$ cat src/rtl/interrupt_state_controller_pkg.sv
// Shared encodings for the interrupt save/restore sequencer. The ALU stage
// compares stateType/saveStateCounter against these same constants.
package interrupt_state_controller_pkg;

    localparam int STATE_W = 3;
    localparam int CNT_W   = 3;

    typedef enum logic [STATE_W-1:0] {
        ST_IDLE    = 3'd0,
        ST_SAVE    = 3'd1,
        ST_RESTORE = 3'd2
    } state_t;

    localparam logic [CNT_W-1:0] CNT_IDLE       = 3'd0;
    localparam logic [CNT_W-1:0] CNT_FIRST      = 3'd1;
    localparam logic [CNT_W-1:0] CNT_SECOND     = 3'd2;
    localparam logic [CNT_W-1:0] CNT_FLAG_LOAD  = 3'd3;
    localparam logic [CNT_W-1:0] CNT_LAST       = 3'd4;

endpackage

$ cat src/rtl/interrupt_state_controller_if.sv
// Bundle of request, stack-memory, SP and PC-redirect signals between the
// interrupt sequencer (master) and the surrounding pipeline (slave).
interface interrupt_state_controller_if;
    import interrupt_state_controller_pkg::*;

    logic               interrupt;
    logic               rti_req;
    logic [15:0]        pc_current;
    logic [2:0]         flags;
    logic [15:0]        sp;
    logic [15:0]        mem_data_in;

    logic [STATE_W-1:0] stateType;
    logic [CNT_W-1:0]   saveStateCounter;
    logic               stall;
    logic [15:0]        mem_addr;
    logic [15:0]        mem_wdata;
    logic               mem_write;
    logic               mem_read;
    logic [15:0]        sp_next;
    logic               sp_we;
    logic               pc_load;
    logic [15:0]        pc_value;

    modport master (
        input  interrupt, rti_req, pc_current, flags, sp, mem_data_in,
        output stateType, saveStateCounter, stall,
               mem_addr, mem_wdata, mem_write, mem_read,
               sp_next, sp_we, pc_load, pc_value
    );

    modport slave (
        output interrupt, rti_req, pc_current, flags, sp, mem_data_in,
        input  stateType, saveStateCounter, stall,
               mem_addr, mem_wdata, mem_write, mem_read,
               sp_next, sp_we, pc_load, pc_value
    );

endinterface

$ cat src/rtl/interrupt_state_controller.sv
// Four-step interrupt state-save / RTI state-restore sequencer. Every output
// is decoded from registered state so no input reaches an output directly.
module interrupt_state_controller
    import interrupt_state_controller_pkg::*;
#(
    parameter logic [15:0] INT_VECTOR = 16'h0020
) (
    input  logic                          clk,
    input  logic                          rst,
    interrupt_state_controller_if.master  bus
);

    state_t             state_q, state_d;
    logic [CNT_W-1:0]   cnt_q, cnt_d;

    logic               int_pend_q, rti_pend_q;
    logic [15:0]        saved_pc_q;
    logic [2:0]         saved_flags_q;
    logic [15:0]        sp_q;
    logic [15:0]        pc_restore_q;

    logic               start_save, start_rti;

    logic               mem_write_c, mem_read_c, sp_we_c, pc_load_c;
    logic [15:0]        mem_addr_c, mem_wdata_c, sp_next_c, pc_value_c;

    // Interrupt always wins when both requests are pending in IDLE.
    assign start_save = (state_q == ST_IDLE) && int_pend_q;
    assign start_rti  = (state_q == ST_IDLE) && !int_pend_q && rti_pend_q;

    always_ff @(posedge clk or posedge rst) begin
        if (rst) begin
            state_q <= ST_IDLE;
            cnt_q   <= CNT_IDLE;
        end else begin
            state_q <= state_d;
            cnt_q   <= cnt_d;
        end
    end

    always_comb begin
        state_d = state_q;
        cnt_d   = cnt_q;
        if (state_q == ST_IDLE) begin
            if (start_save) begin
                state_d = ST_SAVE;
                cnt_d   = CNT_FIRST;
            end else if (start_rti) begin
                state_d = ST_RESTORE;
                cnt_d   = CNT_FIRST;
            end
        end else if (cnt_q == CNT_LAST) begin
            state_d = ST_IDLE;
            cnt_d   = CNT_IDLE;
        end else begin
            cnt_d   = cnt_q + 3'd1;
        end
    end

    always_comb begin
        mem_write_c = 1'b0;
        mem_read_c  = 1'b0;
        mem_addr_c  = 16'h0000;
        mem_wdata_c = 16'h0000;
        sp_next_c   = 16'h0000;
        sp_we_c     = 1'b0;
        pc_load_c   = 1'b0;
        pc_value_c  = 16'h0000;
        case (state_q)
            ST_SAVE: begin
                case (cnt_q)
                    CNT_FIRST: begin
                        mem_write_c = 1'b1;
                        mem_addr_c  = sp_q;
                        mem_wdata_c = {13'b0, saved_flags_q};
                        sp_next_c   = sp_q - 16'd1;
                        sp_we_c     = 1'b1;
                    end
                    CNT_SECOND: begin
                        mem_write_c = 1'b1;
                        mem_addr_c  = sp_q;
                        mem_wdata_c = saved_pc_q;
                        sp_next_c   = sp_q - 16'd1;
                        sp_we_c     = 1'b1;
                    end
                    CNT_FLAG_LOAD: begin
                        pc_load_c   = 1'b1;
                        pc_value_c  = INT_VECTOR;
                    end
                    default: ;
                endcase
            end
            ST_RESTORE: begin
                case (cnt_q)
                    CNT_FIRST, CNT_SECOND: begin
                        mem_read_c  = 1'b1;
                        mem_addr_c  = sp_q + 16'd1;
                        sp_next_c   = sp_q + 16'd1;
                        sp_we_c     = 1'b1;
                    end
                    CNT_FLAG_LOAD: begin
                        pc_load_c   = 1'b1;
                        pc_value_c  = pc_restore_q;
                    end
                    default: ;
                endcase
            end
            default: ;
        endcase
    end

    // Internal SP copy follows sp_next so the sequence never looks at bus.sp
    // after its starting edge.
    always_ff @(posedge clk or posedge rst) begin
        if (rst) begin
            int_pend_q    <= 1'b0;
            rti_pend_q    <= 1'b0;
            saved_pc_q    <= 16'h0000;
            saved_flags_q <= 3'b000;
            sp_q          <= 16'h0000;
            pc_restore_q  <= 16'h0000;
        end else begin
            int_pend_q <= bus.interrupt | (int_pend_q & ~start_save);
            rti_pend_q <= bus.rti_req   | (rti_pend_q & ~start_rti);
            if (start_save || start_rti) begin
                saved_pc_q    <= bus.pc_current;
                saved_flags_q <= bus.flags;
                sp_q          <= bus.sp;
            end else if (sp_we_c) begin
                sp_q          <= sp_next_c;
            end
            // Saved PC read in cnt1 arrives on the bus during cnt2.
            if (state_q == ST_RESTORE && cnt_q == CNT_SECOND)
                pc_restore_q <= bus.mem_data_in;
        end
    end

    assign bus.stateType        = state_q;
    assign bus.saveStateCounter = cnt_q;
    assign bus.stall            = (state_q != ST_IDLE);
    assign bus.mem_write        = mem_write_c;
    assign bus.mem_read         = mem_read_c;
    assign bus.mem_addr         = mem_addr_c;
    assign bus.mem_wdata        = mem_wdata_c;
    assign bus.sp_next          = sp_next_c;
    assign bus.sp_we            = sp_we_c;
    assign bus.pc_load          = pc_load_c;
    assign bus.pc_value         = pc_value_c;

endmodule

$ cat src/flat_wrapper.sv
// flat-port wrapper written by rule: the top's interface ports become plain ports
module interrupt_state_controller_flat import interrupt_state_controller_pkg::*;
#(
    parameter logic [15:0] INT_VECTOR = 16'h0020
)
  (clk, rst, bus_interrupt, bus_rti_req, bus_pc_current, bus_flags, bus_sp, bus_mem_data_in, bus_stateType, bus_saveStateCounter, bus_stall, bus_mem_addr, bus_mem_wdata, bus_mem_write, bus_mem_read, bus_sp_next, bus_sp_we, bus_pc_load, bus_pc_value);
  interrupt_state_controller_if bus_i ();
  input  logic clk;
  input  logic rst;
  input wire logic [$bits(bus_i.interrupt)-1:0] bus_interrupt;
  input wire logic [$bits(bus_i.rti_req)-1:0] bus_rti_req;
  input wire logic [$bits(bus_i.pc_current)-1:0] bus_pc_current;
  input wire logic [$bits(bus_i.flags)-1:0] bus_flags;
  input wire logic [$bits(bus_i.sp)-1:0] bus_sp;
  input wire logic [$bits(bus_i.mem_data_in)-1:0] bus_mem_data_in;
  output wire logic [$bits(bus_i.stateType)-1:0] bus_stateType;
  output wire logic [$bits(bus_i.saveStateCounter)-1:0] bus_saveStateCounter;
  output wire logic [$bits(bus_i.stall)-1:0] bus_stall;
  output wire logic [$bits(bus_i.mem_addr)-1:0] bus_mem_addr;
  output wire logic [$bits(bus_i.mem_wdata)-1:0] bus_mem_wdata;
  output wire logic [$bits(bus_i.mem_write)-1:0] bus_mem_write;
  output wire logic [$bits(bus_i.mem_read)-1:0] bus_mem_read;
  output wire logic [$bits(bus_i.sp_next)-1:0] bus_sp_next;
  output wire logic [$bits(bus_i.sp_we)-1:0] bus_sp_we;
  output wire logic [$bits(bus_i.pc_load)-1:0] bus_pc_load;
  output wire logic [$bits(bus_i.pc_value)-1:0] bus_pc_value;
  assign bus_i.interrupt = bus_interrupt;
  assign bus_i.rti_req = bus_rti_req;
  assign bus_i.pc_current = bus_pc_current;
  assign bus_i.flags = bus_flags;
  assign bus_i.sp = bus_sp;
  assign bus_i.mem_data_in = bus_mem_data_in;
  assign bus_stateType = bus_i.stateType;
  assign bus_saveStateCounter = bus_i.saveStateCounter;
  assign bus_stall = bus_i.stall;
  assign bus_mem_addr = bus_i.mem_addr;
  assign bus_mem_wdata = bus_i.mem_wdata;
  assign bus_mem_write = bus_i.mem_write;
  assign bus_mem_read = bus_i.mem_read;
  assign bus_sp_next = bus_i.sp_next;
  assign bus_sp_we = bus_i.sp_we;
  assign bus_pc_load = bus_i.pc_load;
  assign bus_pc_value = bus_i.pc_value;
  interrupt_state_controller #(.INT_VECTOR(INT_VECTOR)) u_core (.clk(clk), .rst(rst), .bus(bus_i));
endmodule
$ cat config.mk
export PLATFORM = ihp-sg13g2
export DESIGN_NAME = interrupt_state_controller_flat
export DESIGN_NICKNAME = d
export VERILOG_FILES = /design/src/rtl/interrupt_state_controller_pkg.sv /design/src/rtl/interrupt_state_controller_if.sv /design/src/rtl/interrupt_state_controller.sv /design/src/flat_wrapper.sv
export SDC_FILE = /design/constraint.sdc
export NUM_CORES = 1
export LEC_CHECK = 0
export BUFFER_PORTS_ARGS = -buffer_cell sg13g2_buf_2
export CAP_MARGIN = 5
export CORE_MARGIN = 18
export CORE_UTILIZATION = 46
export CTS_CLUSTER_SIZE = 8
export DETAILED_ROUTE_END_ITERATION = 10
export GPL_ROUTABILITY_DRIVEN = 1
export PLACE_DENSITY_LB_ADDON = 0.2
export SLEW_MARGIN = 10
export SYNTH_ARGS = -nofsm -noshare
export SYNTH_HDL_FRONTEND = slang
export SYNTH_SLANG_ARGS = --single-unit
$ cat constraint.sdc
create_clock -name clk -period 1.4 [get_ports clk]
set_input_delay 0.28 -clock clk [delete_from_list [all_inputs] [get_ports clk]]
set_output_delay 0.28 -clock clk [all_outputs]
set_load 0.01 [all_outputs]
==> results.json <==
{
  "grt_max_degree": 17,
  "p_leak_nw": 371,
  "pin_count": 130,
  "max_cap_violations": 0,
  "clock-skew-final_ns": 0.00867,
  "fin_crit_sh_pct": 130,
  "outcome": "complete, but fails checks",
  "ys_ff_latch": 58,
  "cp-end-kind": "output pin",
  "syn_area_sq_um": 6970,
  "grt_pass1_wl_um": 29700,
  "hpwl_um": 14200,
  "die_x_um": 159,
  "core_area_sq_um": 14900,
  "regToRegEndpoint": "u_core.sp_q[12]",
  "cts_hold_buf": 0,
  "ir_drop_mv": 19.2,
  "setup_violations": 71,
  "synth_cells": 459,
  "syn_to_final_growth_pct": 47.2,
  "cp_max_fo": 6,
  "drt_first_pass_iters": 4,
  "yosys.area.top_type": "dfrbpq_1",
  "p_per_area_nw_per_um2": 1030,
  "grt_use_total_pct": 10.1,
  "n_tap_cell": 0,
  "rsz0062_at_grt": "yes",
  "antenna_left": 0,
  "hold_path_class": "input pin to flip-flop",
  "critical_path_arrival_ns": 1.54,
  "yosysTopAreaCellShare_pct": 40.7,
  "portBuffers": 128,
  "whs_ns": 0.107,
  "clk_pin_slew_ns": 0.03,
  "avgSynthCellArea_sq_um": 15.2,
  "cts_sinks": 58,
  "clock_path_buffers": 2,
  "clock_latency_ns": 0.33,
  "rows": 32,
  "crit-reg2reg-launch": "u_core.sp_q[3]",
  "hold_viol": 0,
  "fin_ws_ns": -0.418,
  "drv_fanout": 1,
  "max_slew.worst_pin.slew_ns": 0.222,
  "reg2reg_setup_slack_ns": -0.32,
  "timing.fmax_mhz": 550,
  "crit_type": "flip-flop to output pin",
  "gp_congestion": 0.546,
  "worstRegToRegCells": 15,
  "numCtsBuffers": 17,
  "htreeDepth": 4,
  "post-route-drc-count": 0,
  "layout.cells.non_filler": 748,
  "metal3_usage_pct": 15.6,
  "first_iter_violations": 318,
  "fin_crit_ns": 1.82,
  "seq_area_frac_synth_pct": 40.7,
  "grt-ovfl-total": 0,
  "synth_cell_types": 32,
  "wl_um": 19300,
  "metal2_usage_pct": 25.7,
  "tritoncts": "built",
  "startpoint_type": "flip-flop",
  "via_per_inst": 5.92,
  "grt_pass1_vias": 4446,
  "diodes": 0,
  "final_nets": 799,
  "die_y_um": 159,
  "die_area_sq_um": 25300,
  "maxSlewViolCount": 0,
  "wl_per_cell_um": 25.8,
  "syn_nets": 514,
  "start_util_pct": 46.9,
  "grt_util_metal4_pct": 0.232,
  "drive_gt1_share_pct": 36.0,
  "crit_required_ns": 1.12,
  "violations": "fanout limit, setup timing",
  "fillCellCount": 730,
  "vias": 4430,
  "cts_root_buf": "buf_4",
  "top_usage_layer": "Metal2",
  "cp-startpoint": "u_core.bus.saveStateCounter[1]",
  "synth_area_leaders": "dfrbpq_1, mux2_1, and2_1",
  "placed_cells": 662,
  "ys_warn_count": 1,
  "antenna_found_initial": 0,
  "crit_end": "bus_sp_next[12]",
  "relSlewSlack_pct": 91.2
}
## timing repair
item / in CTS / in global routing
gates resized for setup: 62 / 69
endpoints found under the setup margin: 68 / 88
pin swaps: 27 / 49
setup buffers: 51 / 34
## where the power goes
| group | switching (W) | internal (W) | total, W |
|---|---|---|---|
| logic | 0.00267 | 0.00284 | 0.00551 |
| registers | 0.000363 | 0.00337 | 0.00373 |
| clock network | 0.000509 | 0.000872 | 0.00138 |
| total | 0.00354 | 0.00708 | 0.0106 |
## cell families (layout without fill, tap and decap cells)
| kind of cell | Yosys count | count (layout) | synth area share, % |
|---|---|---|---|
| flops | 58 | 58 | 40.7 |
| compound gates | 84 | 84 | 12.2 |
| buf+inv | 72 | 361 | 8.22 |
| simple gates | 198 | 198 | 26.2 |
| mux | 41 | 41 | 11.5 |
| other cells | 1 | 1 | 0.104 |
| xor+xnor | 5 | 5 | 1.04 |
## state kept, by name (all words and copies together), names as in the netlist
signal	flops
u_core.rti_pend_q	1
u_core.sp_q	16
u_core.pc_restore_q	16
u_core.int_pend_q	1
u_core.bus.saveStateCounter	3
u_core.saved_flags_q	3
u_core.bus.stateType	2
u_core.saved_pc_q	16
## how the worst min path moves through the flow
stage / to / start / depth (start not counted)
2_1_floorplan: u_core.rti_pend_q / u_core.rti_pend_q / 2
3_3_place_gp: u_core.rti_pend_q / u_core.rti_pend_q / 2
3_5_place_dp: u_core.rti_pend_q / u_core.rti_pend_q / 2
4_1_cts: u_core.rti_pend_q / bus_rti_req / 2
5_1_grt: u_core.int_pend_q / bus_interrupt / 2
6_report: u_core.int_pend_q / bus_interrupt / 2
## metrics by stage
stage / setup WS, ns / util [%] / instance area [sq um] / TNS, ns / total power [W]
2_1_floorplan: 0.00581 / - / 6990 / 0 / 0.00640
3_3_place_gp: -0.0478 / 58.6 / 8700 / -0.129 / 0.00787
3_5_place_dp: -0.0621 / 58.6 / 8700 / -0.535 / 0.00798
4_1_cts: -0.369 / 65.8 / 9790 / -16.21 / 0.00996
5_1_grt: -0.518 / 69.1 / 10300 / -24.76 / 0.0113
6_report: -0.418 / 69.1 / 10300 / -17.09 / 0.0106
## final cells by class
class | count | area, sq um | share of cell area, %
tie | 1 | 7.26 | 0.0707
timing repair buffer | 311 | 3070 | 29.9
clock inverter | 6 | 32.7 | 0.318
clock buffer | 17 | 392 | 3.82
multi-input combinational | 328 | 3740 | 36.4
sequential | 58 | 2860 | 27.9
inverter | 27 | 169 | 1.64
## synth_stat cells
cell type	instances
tielo	1
nor2b_1	3
nor3_1	10
buf_1	20
nor4_2	2
a221oi_1	7
and3_1	3
dfrbpq_1	58
nand4_1	12
and2_1	38
nor2_1	26
nand2_1	40
or4_1	1
nand2b_1	9
buf_2	19
a22oi_1	18
buf_8	2
buf_4	4
mux2_1	38
mux4_1	3
nand3_1	26
a21oi_1	18
a21o_1	5
xnor2_1	3
and4_1	8
nor4_1	9
inv_2	2
nand3b_1	7
or2_1	4
xor2_1	2
inv_1	25
o21ai_1	36
## worst max-delay path, stage by stage (launching register included)
cell,delay [ns]
dfrbpq_2,0.19
xor2_1,0.15
nand3_1,0.21
inv_4,0.11
and4_1,0.20
mux4_1,0.19
or2_1,0.08
buf_2,0.08
## cells in the final DEF (no fill, tap or decap), types with 7 or more instances in the layout
| master | count |
|---|---|
| nand4_1 | 12 |
| o21ai_1 | 36 |
| nand3_1 | 26 |
| and2_1 | 37 |
| nand2_1 | 34 |
| and4_1 | 7 |
| mux2_1 | 38 |
| nand2b_1 | 8 |
| dfrbpq_2 | 12 |
| nand3b_1 | 7 |
| a21oi_1 | 10 |
| a221oi_1 | 7 |
| inv_1 | 29 |
| nor2_1 | 20 |
| buf_8 | 41 |
| buf_1 | 112 |
| buf_4 | 10 |
| buf_2 | 164 |
| a21oi_2 | 8 |
| nor4_2 | 7 |
| a22oi_1 | 18 |
| dfrbpq_1 | 46 |
## layer usage
| layer | routed length, um | vias to the layer above |
|---|---|---|
| Metal3 | 8150 | 168 |
| Metal4 | 951 | 4 |
| Metal2 | 10200 | 2023 |
| Metal1 | - | 2235 |
| Metal5 | 16 | - |
(Power assumes the default switching activity.)
